## src/rtl/fetch_stage.sv

```systemverilog
// Instruction fetch stage: owns the PC, reads the combinational instruction memory and
// fills a single-entry IF/ID register handed to decode over a valid/ready handshake.
module fetch_stage #(
   parameter logic [63:0] RESET_PC  = 64'h0,
   parameter logic [31:0] NOP_INSTR = 32'h00000013
) (
   input  logic        clk,
   input  logic        rst,
   output logic [63:0] pc_addr,
   input  logic [31:0] imem_instr,
   input  logic        imem_exc_en,
   input  logic [3:0]  imem_exc_code,
   input  logic [63:0] imem_exc_val,
   input  logic        br_en,
   input  logic [63:0] br_pc,
   input  logic        trap_en,
   input  logic [63:0] trap_pc,
   input  logic        id_ready,
   output logic        if_valid,
   output logic [63:0] if_pc,
   output logic [31:0] if_instr,
   output logic        if_exc_en,
   output logic [3:0]  if_exc_code,
   output logic [63:0] if_exc_val
);

   typedef enum logic {RUN, FAULT} state_t;

   state_t      state;
   logic [63:0] pc;
   logic        redirect;
   logic [63:0] target;
   logic        fire;

   assign pc_addr  = pc;
   assign redirect = trap_en || br_en;
   assign target   = trap_en ? trap_pc : br_pc;
   assign fire     = (state == RUN) && (!if_valid || id_ready) && !redirect;

   // Redirects flush the buffered entry; a faulting fetch parks the stage with pc held
   // until the trap redirect arrives.
   always_ff @(posedge clk) begin
      if (!rst) begin
         state       <= RUN;
         pc          <= RESET_PC;
         if_valid    <= 1'b0;
         if_pc       <= 64'h0;
         if_instr    <= NOP_INSTR;
         if_exc_en   <= 1'b0;
         if_exc_code <= 4'h0;
         if_exc_val  <= 64'h0;
      end else if (redirect) begin
         state    <= RUN;
         pc       <= target;
         if_valid <= 1'b0;
      end else if (fire) begin
         if_valid <= 1'b1;
         if_pc    <= pc;
         if (pc[1:0] != 2'b00) begin
            state       <= FAULT;
            if_instr    <= NOP_INSTR;
            if_exc_en   <= 1'b1;
            if_exc_code <= 4'h0;
            if_exc_val  <= pc;
         end else if (imem_exc_en) begin
            state       <= FAULT;
            if_instr    <= NOP_INSTR;
            if_exc_en   <= 1'b1;
            if_exc_code <= imem_exc_code;
            if_exc_val  <= imem_exc_val;
         end else begin
            pc          <= pc + 64'd4;
            if_instr    <= imem_instr;
            if_exc_en   <= 1'b0;
            if_exc_code <= 4'h0;
            if_exc_val  <= 64'h0;
         end
      end else if (id_ready) begin
         if_valid <= 1'b0;
      end
   end

endmodule

```

## config.mk

```make
export PLATFORM = ihp-sg13g2
export DESIGN_NAME = fetch_stage
export DESIGN_NICKNAME = d
export VERILOG_FILES = /design/src/rtl/fetch_stage.sv
export SDC_FILE = /design/constraint.sdc
export NUM_CORES = 1
export LEC_CHECK = 0
export BUFFER_PORTS_ARGS = -buffer_cell sg13g2_buf_2
export CAP_MARGIN = 10
export CORE_ASPECT_RATIO = 1.25
export CORE_MARGIN = 20
export CORE_UTILIZATION = 53
export CTS_CLUSTER_DIAMETER = 30
export DETAILED_ROUTE_END_ITERATION = 6
export PLACE_DENSITY = 0.83
export SYNTH_ARGS = -nofsm -noshare
export SYNTH_HDL_FRONTEND = slang
export SYNTH_SLANG_ARGS = --single-unit
```

## constraint.sdc

```tcl
create_clock -name clk -period 2.03 [get_ports clk]
set_input_delay 0.1015 -clock clk [delete_from_list [all_inputs] [get_ports clk]]
set_output_delay 0.1015 -clock clk [all_outputs]
set_load 0.02 [all_outputs]
```

Word level (Yosys, flattened, before mapping)
Index checks and enable logic that the tools add are counted.
{"block": "op_classes", "addsub": 1, "eq_ne": 2, "muxes": 17, "n_bitwise": 3, "reduce_logical": 14}
{"op": "64-bit 2-to-1 mux", "count": 7}
{"op": "64-bit by 3-bit adder with 64-bit output (second input constant)", "count": 1}
{"op": "32-bit 2-to-1 mux", "count": 2}
{"op": "4-bit 2-to-1 mux", "count": 2}
{"op": "2-bit nonzero test", "count": 4}
{"op": "1-bit 2-to-1 mux", "count": 6}
{"op": "2-bit AND reduction", "count": 2}
{"op": "1-bit NOT", "count": 3}
{"op": "3-bit AND reduction", "count": 1}
{"op": "1-bit logical AND", "count": 2}
{"op": "1-bit zero test", "count": 2}
{"op": "1-bit logical OR", "count": 2}
{"op": "2-bit by 1-bit != test with 1-bit output (second input constant)", "count": 1}
{"op": "2-bit != test (second input constant)", "count": 1}
{"op": "2-bit OR reduction", "count": 1}
{"block": "totals", "register_bits": 231, "input_bits": 234, "output_inout_bits": 230, "wordCells": 45}

Longest topological paths before layout
Gate-level depths: netlist of the first run.
{"block": "depth", "ltp_word": 6, "mapped_depth": 10, "mapped_depth_nobuf": 6}

Worst setup path after synthesis of the first run
No wires, ideal clock.
{"block": "synth_timing", "kind": "flip-flop to flip-flop", "from": "reg pc[4], in the netlist pc_addr[4]", "to": "reg pc[42], in the netlist pc_addr[42]", "setup_ns": 0.138, "t_arrival_ns": 1.462, "t_required_ns": 1.892, "setup_slack_ns": 0.430, "path_stages_with_launch": 11, "n_path_buf": 4, "synth_period_minus_slack_ns": 1.600, "cell_sequence": "dfrbpq_1 > buf_8 > nand4_1 > buf_1 > or4_1 > buf_2 > nor4_1 > buf_2 > nand4_1 > a21o_1 > a221oi_1"}
{"block": "synth_between", "elab_chain_len": 5}
{"element": "start, declared", "line_no": "30", "source": "logic [63:0] pc;"}
{"element": "start signal, assigned", "line_no": "54", "source": "pc <= target;"}
{"element": "start signal, assigned", "line_no": "72", "source": "pc <= pc + 64'd4;"}
{"element": "64-bit by 3-bit adder with 64-bit output", "line_no": "72"}
{"element": "64-bit 2-to-1 mux", "line_no": "65", "source": "end else if (imem_exc_en) begin"}
{"element": "64-bit 2-to-1 mux", "line_no": "59", "source": "if (pc[1:0] != 2'b00) begin"}
{"element": "64-bit 2-to-1 mux", "line_no": "56", "source": "end else if (fire) begin"}
{"element": "64-bit 2-to-1 mux", "line_no": "52", "source": "end else if (redirect) begin"}
Every way passes these cells. The select of a mux whose other input is x is not followed.
A chain may end at the register's enable or synchronous reset.

Worst setup path in the final report of the first run
{"block": "layout_timing", "from": "reg pc[0], in the netlist pc_addr[0]", "to": "reg pc[6], in the netlist pc_addr[6]"}
{"block": "layout_between", "elab_chain_len": 5, "word_cells_on_any_way": 8, "cone_classes": "add/sub (1); eq/ne (1); mux (4); reduce/logical (2)"}
{"element": "64-bit by 3-bit adder with 64-bit output", "line_no": "72"}
{"element": "64-bit 2-to-1 mux", "line_no": "65"}
{"element": "64-bit 2-to-1 mux", "line_no": "59"}
{"element": "64-bit 2-to-1 mux", "line_no": "56"}
{"element": "64-bit 2-to-1 mux", "line_no": "52"}
Parallel ways exist; a longest one is shown, timed or not. The select of a mux whose other input is x is not followed.

==> reports/results.txt, run 1 <==
Total power per unit cell area = 500 nW/um^2
Number of global-route vias before repair = 16,500
Final core utilization = 85.2%
Hold endpoint = if_exc_val[50]$_SDFFE_PN0P_
All-Layer GR Usage = 19.5%
Die width = 229 microns
Proportion of power drawn by combinational gates = 8.4%
Hold violation count in the final report = 0
Number of buffers created by CTS = 82
Maximum ir drop on the vdd rail = 9.52 mV
TritonCTS clock tree = done
Final-layout setup total negative slack = 0 ns
Top Ports = 464
Worst R2R Start = pc_addr[0]$_SDFFE_PN0P_
Max Freq = 0.513 GHz
Final setup slack of the worst path = 0.0816 ns
Hpwl dp = 61,800 microns
Critical path's top delay family = buffers and inverters
Worst EP required = 2.28 ns
TritonCTS sink count = 231
Count of placed standard cells including taps = 2,317
Max-Cap Viols = 0
Wire length of the first global-routing pass = 137,000 microns
Synthesized cell area = 23,600 sq um
DRC errors left = 0
Worst R2R End = pc_addr[6]$_SDFFE_PN0P_
Stages on the worst setup path = 9
Worst hold path class = input pin to register
Number of tap instances = 0
Number of vias after detailed routing = 17,600
Number of max-fanout violations in the final report = 1
Post-Layout Cell Count = 2,605
Slowest stage cell on the critical path = sg13g2_dlygate4sd3_1
Metal2 Routed Length = 42,300 microns
Clock edge transition at the registers on the reported setup and hold paths = 0.02 ns
Normalized max-slew margin = 76.8%
Internal power = 14,800 uW
Run status = complete, but fails checks
R2R depth = 9
Maximum number of pins on one net before global-route repair = 17
Flops & latches, synth = 231
Root buf cell = sg13g2_buf_8
Cell Chain, Critical Path = or3_1 -> or3_2 -> buf_1 -> buf_2 -> o21ai_1 -> a21oi_1 -> a21oi_1 -> dlygate4sd3_1 -> nor3_1
Global route total overflow = 0
Maximum level of the CTS H-tree = 4
Dominant cell type by area after synthesis = sg13g2_dfrbpq_1
Clk pwr share = 56.2%
Multiplexer area fraction after synthesis = 0.384%
Primary flip-flop cell chosen by synthesis mapping = sg13g2_dfrbpq_1
Fin nets = 2,784
Leakage = 0.806 uW
Dominant cells by area after synthesis = sg13g2_dfrbpq_1 (48%), sg13g2_a21oi_1 (9.9%), sg13g2_nand2_1 (7.5%)
Startpoint-to-endpoint class of the critical path = register to register
Metal3 routed wirelength = 38,500 microns
Initial standard-cell utilization of the core = 54.4%
Final number of max-transition violations = 0
Average detailed-routed wire length per instance = 37.0 microns
Worst setup skew after layout = 0.0145 ns
Count of different cell masters after synthesis = 35
Share of total power in sequential cells = 35.4%
Antenna violations before repair = 0
Routed via count divided by cell count = 6.74
Maximum net fanout on the critical path = 8
Worst path most repeated cell = sg13g2_a21oi_1
Final setup fails = 0
Net switching power figure = 3670 uW
Buffers from clock root to sink, at most = 3
Drt initial violations = 1,810
Highest-count cells in the layout ignoring fill and taps = sg13g2_buf_2 (476), sg13g2_a21oi_1 (257), sg13g2_nand2_1 (245), sg13g2_dfrbpq_1 (231), sg13g2_tiehi (231)
Clock period minus final worst setup slack = 1.95 ns
Switching Fraction = 19.9%
Overall power after layout = 18,500 uW
Number of diodes = 0
Kind of start point of the critical path = register
Violated checks = fanout limit
Placement row count = 61
Worst Tran Pin Value = 0.583 ns
Skew-Pair Late Insertion Delay = 0.40 ns
Number of port buffers = 463
Worst hold path cell count = 5
Growth of design area from synthesis to finish = 56.5%
Category of the worst setup path capture point = register
Buffer and inverter count on the worst path = 3
Most common library cell in the layout ignoring fill and taps = sg13g2_buf_2
Critical Path Max Stage Delay = 0.40 ns
Antenna violation net count after detailed routing = 0
Average size of a mapped cell = 14.9 sq um
Routed length on Metal4 = 15,100 microns
Area fraction in and, or, nand and nor cells after synthesis = 23.0%
Critical path arrival = 2.20 ns
Core Region = 43,400 sq um
Overall die height = 276 microns
Share of layout cells above drive strength 1 = 23.7%
Compound-Gate Fraction of Synth Area = 19.6%
Top cell type's share of synthesized area = 48.0%
Total Wirelength = 96,300 microns
Number of optimization iterations in the first detailed-route pass = 5
Pre-CTS worst setup slack = 0.236 ns
Setup slack, reg-to-reg = 0.08 ns
Sequential share of the synthesized area = 48.0%
Full die area = 63,100 sq um
GP Congestion = 0.639
Final period utilization = 96.0%
Number of instances in the synthesized netlist = 1,583
Combinational family with the most area after synthesis = simple AND/OR/NAND/NOR gates
Startpoint of the most critical hold path = imem_exc_val[50]
XOR/XNOR Fraction of Synth Area = 0.677%
Count of yosys warnings during synthesis = 1
Setup repair after global routing missed its margin = true
what timing repair did:
action | CTS | global route
setup buffers | 0 | 2
hold endpoints to repair | 128 | 0
resized for setup | 0 | 3
setup endpoints to repair | 0 | 3
hold buffers | 147 | 0
registers in the layout (all words and copies together), names as in the netlist:
signal,cells
if_exc_val,64
if_exc_code,4
pc_addr,64
if_instr,32
if_pc,64
if_valid,1
if_exc_en,1
state,1
worst max path at each step:
stage	startpoint	to	slack, ns
2_1_floorplan	pc_addr[4]$_SDFFE_PN0P_	pc_addr[42]$_SDFFE_PN0P_	0.43
3_3_place_gp	pc_addr[3]$_SDFFE_PN0P_	pc_addr[38]$_SDFFE_PN0P_	0.26
3_5_place_dp	pc_addr[4]$_SDFFE_PN0P_	pc_addr[48]$_SDFFE_PN0P_	0.24
4_1_cts	pc_addr[0]$_SDFFE_PN0P_	pc_addr[6]$_SDFFE_PN0P_	0.03
5_1_grt	if_valid$_SDFFE_PP0P_	pc_addr[6]$_SDFFE_PN0P_	-0.02
6_report	pc_addr[0]$_SDFFE_PN0P_	pc_addr[6]$_SDFFE_PN0P_	0.08
synthesized netlist by cell type (16+ instances only):
library cell	instances
sg13g2_buf_1	133
sg13g2_nand2_1	245
sg13g2_nor3_1	37
sg13g2_a21oi_1	257
sg13g2_o21ai_1	84
sg13g2_and2_1	16
sg13g2_inv_1	40
sg13g2_dfrbpq_1	231
sg13g2_a22oi_1	65
sg13g2_nand3_1	95
sg13g2_nand4_1	36
sg13g2_nor2_1	152
sg13g2_buf_8	21
sg13g2_a21o_1	22
sg13g2_a221oi_1	38
stage by stage:
stage                     hold WS, ns  cell area [sq um]
after floorplan                 0.207              25300
after global placement          0.280              29400
after detailed placement        0.284              29400
after CTS                    0.000145              36900
after global routing          0.00215              36900
final                          0.0229              36900
metal layers:
layer	vias up	GRT usage, %	share of wire (%)
Metal1	7462	-	-
Metal2	8241	48.5	44
Metal3	1798	27.2	40
Metal4	63	4.89	16
Metal5	-	0	0.44
final cells by class:
type,instances,area (sq um)
sequential,231,11300
clock inverter,22,147
clock buffer,117,4960
tie,231,1680
inverter,40,218
timing repair buffer,832,8310
fill,1325,6440
multi-input combinational,1132,10300
power by group through the flow:
| stage | clock (uW) | combinational [uW] | sequential (uW) |
|---|---|---|---|
| after detailed placement | 0 | 1220 | 6570 |
| after global placement | 0 | 1200 | 6560 |
| after CTS | 10300 | 1440 | 6530 |
| final | 10400 | 1550 | 6540 |
| after global routing | 10600 | 1640 | 6550 |
| after floorplan | 0 | 625 | 6600 |
worst register-to-register path: cells and delay by family (launching register included):
family | cells | stage delay (ns)
simple gates | 3 | 0.51
flops | 1 | 0.28
compound gates | 3 | 0.26
buf+inv | 3 | 0.76
cell families after synthesis:
group	after synthesis
AND/OR/NAND/NOR	650
AO/OA/AOI/OAI	466
flip-flops	231
buffers and inverters	219
XOR/XNOR	11
multiplexers	5
other	1
(Power assumes the default switching activity.)
==> run 2: changes to the inputs <==
CAP_MARGIN = 0   (was 10)
CORE_UTILIZATION = 57   (was 53)
PLACE_DENSITY = 0.89   (was 0.83)
clock period = 2.5 ns   (was 2.03 ns; I/O delays follow)
==> run 2 against run 1 <==
  * The flow now finishes without violations
  * First-iteration DRC count down 13%
  * Die area down 5.9%
  * Maximum frequency down 2.5%
  * Cell area down 10%
  * Global-route usage down 1.9 points
  * Routed wire length decreased by 14%
  * Power down 35%
  * Core utilization decreased by 3.0 points
  * Hold slack gained 0.0055 ns
  * Non-clock buffer count fell by 133
  * Critical path depth did not move
  * Flip-flop and latch count unchanged
  * Critical path type unchanged
  * Largest power group unchanged
==> reports/results.txt, run 2 (synthesized netlist as in run 1, its figures left out) <==
Final period utilization = 79.9%
Count of fill cells added during filler insertion = 1,529
Worst path most repeated cell = sg13g2_buf_1
Antenna violation net count after detailed routing = 0
Skew-Pair Late Insertion Delay = 0.33 ns
Hold violation count in the final report = 0
Final number of max-transition violations = 0
Placement row count = 59
Highest-count cells in the layout ignoring fill and taps = sg13g2_buf_2 (468), sg13g2_a21oi_1 (257), sg13g2_nand2_1 (245), sg13g2_dfrbpq_1 (231), sg13g2_tiehi (231)
Critical path arrival = 2.18 ns
Critical Path Max Stage Delay = 0.30 ns
Number of max-fanout violations in the final report = 0
Final core utilization = 82.1%
Global route total overflow = 0
Number of buffers created by CTS = 65
Kind of start point of the critical path = register
Number of global-route vias before repair = 14,800
Max Freq = 0.501 GHz
Core Region = 40,500 sq um
Top Ports = 464
Number of resized instances in the post-cts repair step = 0
Average detailed-routed wire length per instance = 33.8 microns
Critical path's top delay family = simple AND/OR/NAND/NOR gates
Hpwl dp = 61,900 microns
Clock period minus final worst setup slack = 2.00 ns
Startpoint-to-endpoint class of the critical path = register to register
Setup repair after global routing missed its margin = false
Total Wirelength = 82,500 microns
Number of vias after detailed routing = 15,900
Category of the worst setup path capture point = register
Worst EP required = 2.68 ns
Final worst hold slack = 0.0284 ns
Drt initial violations = 1,574
Die width = 222 microns
DRC errors left = 0
Maximum net fanout on the critical path = 8
Clock edge transition at the registers on the reported setup and hold paths = 0.02 ns
Number of optimization iterations in the first detailed-route pass = 5
Antenna violations before repair = 0
Max-Cap Viols = 0
Maximum ir drop on the vdd rail = 7.53 mV
Buffer and inverter count on the worst path = 3
Share of layout cells above drive strength 1 = 23.7%
Final-layout setup total negative slack = 0 ns
Routed via count divided by cell count = 6.51
Maximum level of the CTS H-tree = 3
Wire length of the first global-routing pass = 118,000 microns
Overall die height = 268 microns
Total power per unit cell area = 364 nW/um^2
Slowest stage cell on the critical path = sg13g2_or4_1
Normalized max-slew margin = 73.5%
GP Congestion = 0.638
Growth of design area from synthesis to finish = 40.8%
Maximum number of pins on one net before global-route repair = 9
Number of tap instances = 0
Leakage = 0.729 uW
Number of diodes = 0
Final setup fails = 0
Buffers from clock root to sink, at most = 3
Most common library cell in the layout ignoring fill and taps = sg13g2_buf_2
Initial standard-cell utilization of the core = 58.3%
Run status = complete, no violations
TritonCTS sink count = 231
Worst Tran Pin Value = 0.665 ns
Cell Chain, Critical Path = nand4_1 -> buf_1 -> or4_1 -> nor4_1 -> buf_1 -> buf_1 -> nand4_1 -> a21o_1 -> a221oi_1
Fin nets = 2,634
TritonCTS clock tree = done
Worst hold path class = input pin to register
All-Layer GR Usage = 17.6%
Root buf cell = sg13g2_buf_8
Full die area = 59,400 sq um
Worst setup skew after layout = 0.0107 ns
Number of port buffers = 463
## run 2: cell types whose count changed in the layout (fill, tap and decap cells not counted), moves of 4 or more
cell / before / now
sg13g2_inv_1: 53 / 48
sg13g2_buf_1: 204 / 191
sg13g2_dlygate4sd3_1: 147 / 40
sg13g2_inv_4: 3 / 7
sg13g2_buf_16: 101 / 60
sg13g2_inv_2: 6 / 14
sg13g2_buf_2: 476 / 468
## run 2: area by class of cell
| type | count | area [sq um] | area share, % |
|---|---|---|---|
| clock buffers | 80 | 3190 | 9.61 |
| clock inverters | 29 | 221 | 0.666 |
| inverters | 40 | 218 | 0.655 |
| multi-input cells | 1132 | 10300 | 31.1 |
| flip-flops and latches | 231 | 11300 | 34.1 |
| tie cells | 231 | 1680 | 5.05 |
| repair buffers | 699 | 6290 | 18.9 |
## run 2: routing by layer
layer | track usage [%] | part of all wire (%) | wire [microns]
Metal2 | 44.4 | 46 | 38100
Metal3 | 26.3 | 43 | 35200
Metal4 | 1.77 | 11 | 9070
Metal5 | 0 | 0.28 | 235
## run 2: power breakdown
part / internal (uW) / switching [uW]
Sequential: 5190 / 124
Combinational: 388 / 669
Clock: 4100 / 1620
Total: 9680 / 2410
## run 2: repair_timing
item	in CTS	in global routing
hold buffers	40	0
setup buffers	0	0
endpoints found under the hold margin	40	0
## run 2: metrics by stage
step | cell area, sq um | worst slack, ns | power (uW) | std cells
floorplan | 25300 | 0.900 | 5870 | 1813
global placement | 29200 | 0.572 | 6270 | 2293
detailed placement | 29200 | 0.552 | 6300 | 2293
CTS | 33200 | 0.556 | 12000 | 2442
global route | 33200 | 0.419 | 12300 | 2442
finish | 33200 | 0.502 | 12100 | 2442
## run 2: final timing paths
kind	slack [ns]	cells past startpoint	end	start
hold / removal	0.03	3	pc_addr[63]$_SDFFE_PN0P_	rst
setup / recovery	0.50	9	pc_addr[42]$_SDFFE_PN0P_	pc_addr[3]$_SDFFE_PN0P_
hold reg to reg	0.30	2	if_pc[57]$_SDFFE_PN0P_	if_pc[57]$_SDFFE_PN0P_
setup reg to reg	0.50	9	pc_addr[42]$_SDFFE_PN0P_	pc_addr[3]$_SDFFE_PN0P_
## run 2: worst reg2reg max path, stage delays in order (launching register included)
cell and delay [ns]:
sg13g2_dfrbpq_1 0.27, sg13g2_nand4_1 0.14, sg13g2_buf_1 0.16, sg13g2_or4_1 0.30, sg13g2_nor4_1 0.21, sg13g2_buf_1 0.19, sg13g2_buf_1 0.16, sg13g2_nand4_1 0.16
sg13g2_a21o_1 0.16, sg13g2_a221oi_1 0.13
==> run 3: changes to the inputs <==
CORE_UTILIZATION = 48   (was 57)
PLACE_DENSITY = 0.79   (was 0.89)
clock period = 1.8 ns   (was 2.5 ns; I/O delays follow)
==> run 3 against run 2 <==
  * Routed wire length up 10%
  * Critical path depth down 1
  * Maximum frequency up 15%
  * The flow now finishes with violations (fanout limit)
  * Highest routed layer unchanged
  * Cell area up 13%
  * Clock power up 96%
  * Clock-buffer cell count up 29
  * Clock skew about the same
  * Global-route usage down 0.66 points
==> reports/results.txt, run 3 (synthesized netlist as in run 1, its figures left out) <==
Average detailed-routed wire length per instance = 34.3 microns
Number of vias after detailed routing = 17,000
Global route total overflow = 0
Category of the worst setup path capture point = register
Number of max-fanout violations in the final report = 1
Antenna violations before repair = 0
Setup repair after global routing missed its margin = true
Cell Chain, Critical Path = nand4_1 -> buf_4 -> or4_1 -> nor4_1 -> buf_2 -> nand4_1 -> a21o_1 -> a221oi_1
Worst EP required = 2.05 ns
TritonCTS sink count = 231
Violated checks = fanout limit
Critical Path Max Stage Delay = 0.28 ns
All-Layer GR Usage = 17.0%
Number of tap instances = 0
R2R depth = 8
Highest-count cells in the layout ignoring fill and taps = sg13g2_buf_2 (486), sg13g2_a21oi_1 (257), sg13g2_nand2_1 (245), sg13g2_dfrbpq_1 (231), sg13g2_tiehi (231)
Buffers from clock root to sink, at most = 3
Most common library cell in the layout ignoring fill and taps = sg13g2_buf_2
TritonCTS clock tree = done
Worst R2R Start = pc_addr[2]$_SDFFE_PN0P_
Number of buffers created by CTS = 82
Post-route standard cell area excluding fillers = 37,500 sq um
Hpwl dp = 63,100 microns
Metal3 routed wirelength = 37,700 microns
Overall die height = 288 microns
Kind of start point of the critical path = register
Worst setup skew after layout = 0.0112 ns
Number of optimization iterations in the first detailed-route pass = 5
Post-Layout Cell Count = 2,655
GP Congestion = 0.637
Worst path most repeated cell = sg13g2_nand4_1
Worst hold path class = input pin to register
Wire length of the first global-routing pass = 131,000 microns
Metal2 Routed Length = 43,500 microns
Growth of design area from synthesis to finish = 58.8%
Antenna violation net count after detailed routing = 0
Placement-stage cell area = 29,700 sq um
Initial standard-cell utilization of the core = 49.3%
Leakage = 1.03 uW
Maximum net fanout on the critical path = 8
Final-layout setup total negative slack = 0 ns
Slowest stage cell on the critical path = sg13g2_or4_1
Startpoint of the most critical hold path = trap_pc[43]
Hold violation count in the final report = 0
Critical path arrival = 1.98 ns
Placement row count = 64
Startpoint-to-endpoint class of the critical path = register to register
Maximum ir drop on the vdd rail = 19.1 mV
Final number of max-transition violations = 0
Run status = complete, but fails checks
Final setup fails = 0
Buffer and inverter count on the worst path = 2
Fin nets = 2,833
Normalized max-slew margin = 81.8%
Number of diodes = 0
Worst Tran Pin Value = 0.457 ns
Critical path's top delay family = simple AND/OR/NAND/NOR gates
Launching instance or port of the critical path = pc_addr[2]$_SDFFE_PN0P_
Clock edge transition at the registers on the reported setup and hold paths = 0.02 ns
Top Ports = 464
Final worst hold slack = 0.0183 ns
Max-Cap Viols = 0
Full die area = 68,600 sq um
Overall power after layout = 20,300 uW
Count of fill cells added during filler insertion = 1,799
Share of layout cells above drive strength 1 = 24.5%
Count of placed standard cells including taps = 2,340
Final period utilization = 96.4%
Root buf cell = sg13g2_buf_8
Drt initial violations = 1,773
Maximum number of pins on one net before global-route repair = 17
Skew-Pair Late Insertion Delay = 0.40 ns
Core Region = 47,800 sq um
Number of global-route vias before repair = 16,000
DRC errors left = 0
Routed via count divided by cell count = 6.39
Max Freq = 0.576 GHz
Number of port buffers = 463
Worst hold path cell count = 3
Routed length on Metal4 = 9660 microns
Stages on the worst setup path = 8
Maximum level of the CTS H-tree = 4
Total power per unit cell area = 543 nW/um^2
Clock period minus final worst setup slack = 1.74 ns
Total Wirelength = 91,200 microns
Die width = 238 microns
## run 3: layer usage
metal	vias to the layer above	GRT usage, %	share of wire (%)
Metal5	-	0.0748	0.39
Metal3	1322	24.5	41
Metal2	8022	43.5	48
Metal1	7570	-	-
Metal4	43	2.44	11
## run 3: power breakdown
part,internal [uW],switching [uW]
clock,8340,2830
combinational,748,1060
sequential,7210,134
## run 3: worst register-to-register path, stage by stage (launching register included)
cell and delay, ns:
sg13g2_dfrbpq_1 0.23, sg13g2_nand4_1 0.14, sg13g2_buf_4 0.11, sg13g2_or4_1 0.28, sg13g2_nor4_1 0.20, sg13g2_buf_2 0.18, sg13g2_nand4_1 0.13, sg13g2_a21o_1 0.15
sg13g2_a221oi_1 0.14
## run 3: path summary, 6_finish.rpt
kind              slack [ns]                  endpoint
hold / removal          0.02  pc_addr[43]$_SDFFE_PN0P_
setup reg to reg        0.06  pc_addr[42]$_SDFFE_PN0P_
setup / recovery        0.06  pc_addr[42]$_SDFFE_PN0P_
hold reg to reg         0.29    if_pc[35]$_SDFFE_PN0P_
## run 3: cell type report
class                      count  area, sq um  area share, %
sequential                   231        11300           30.2
multi-input combinational   1132        10300           27.6
timing repair buffer         881         9000           24.0
clock buffer                 109         4660           12.4
tie                          231         1680           4.47
clock inverter                31          256          0.683
inverter                      40          218          0.581
## run 3: repair_timing
item | in CTS | in global routing
endpoints found under the setup margin | 4 | 30
hold buffers | 166 | 1
setup buffers | 1 | 7
hold endpoints to repair | 139 | 1
gates resized for setup | 0 | 7
gates cloned | 0 | 0
pin swaps | 1 | 4
## run 3: metrics by stage
step	worst slack, ns	utilization, %
after global routing	-0.0420	78.3
after floorplan	0.200	-
after global placement	0.0754	62.1
after CTS	0.0282	78.0
after detailed placement	-0.00664	62.1
final	0.0643	78.3
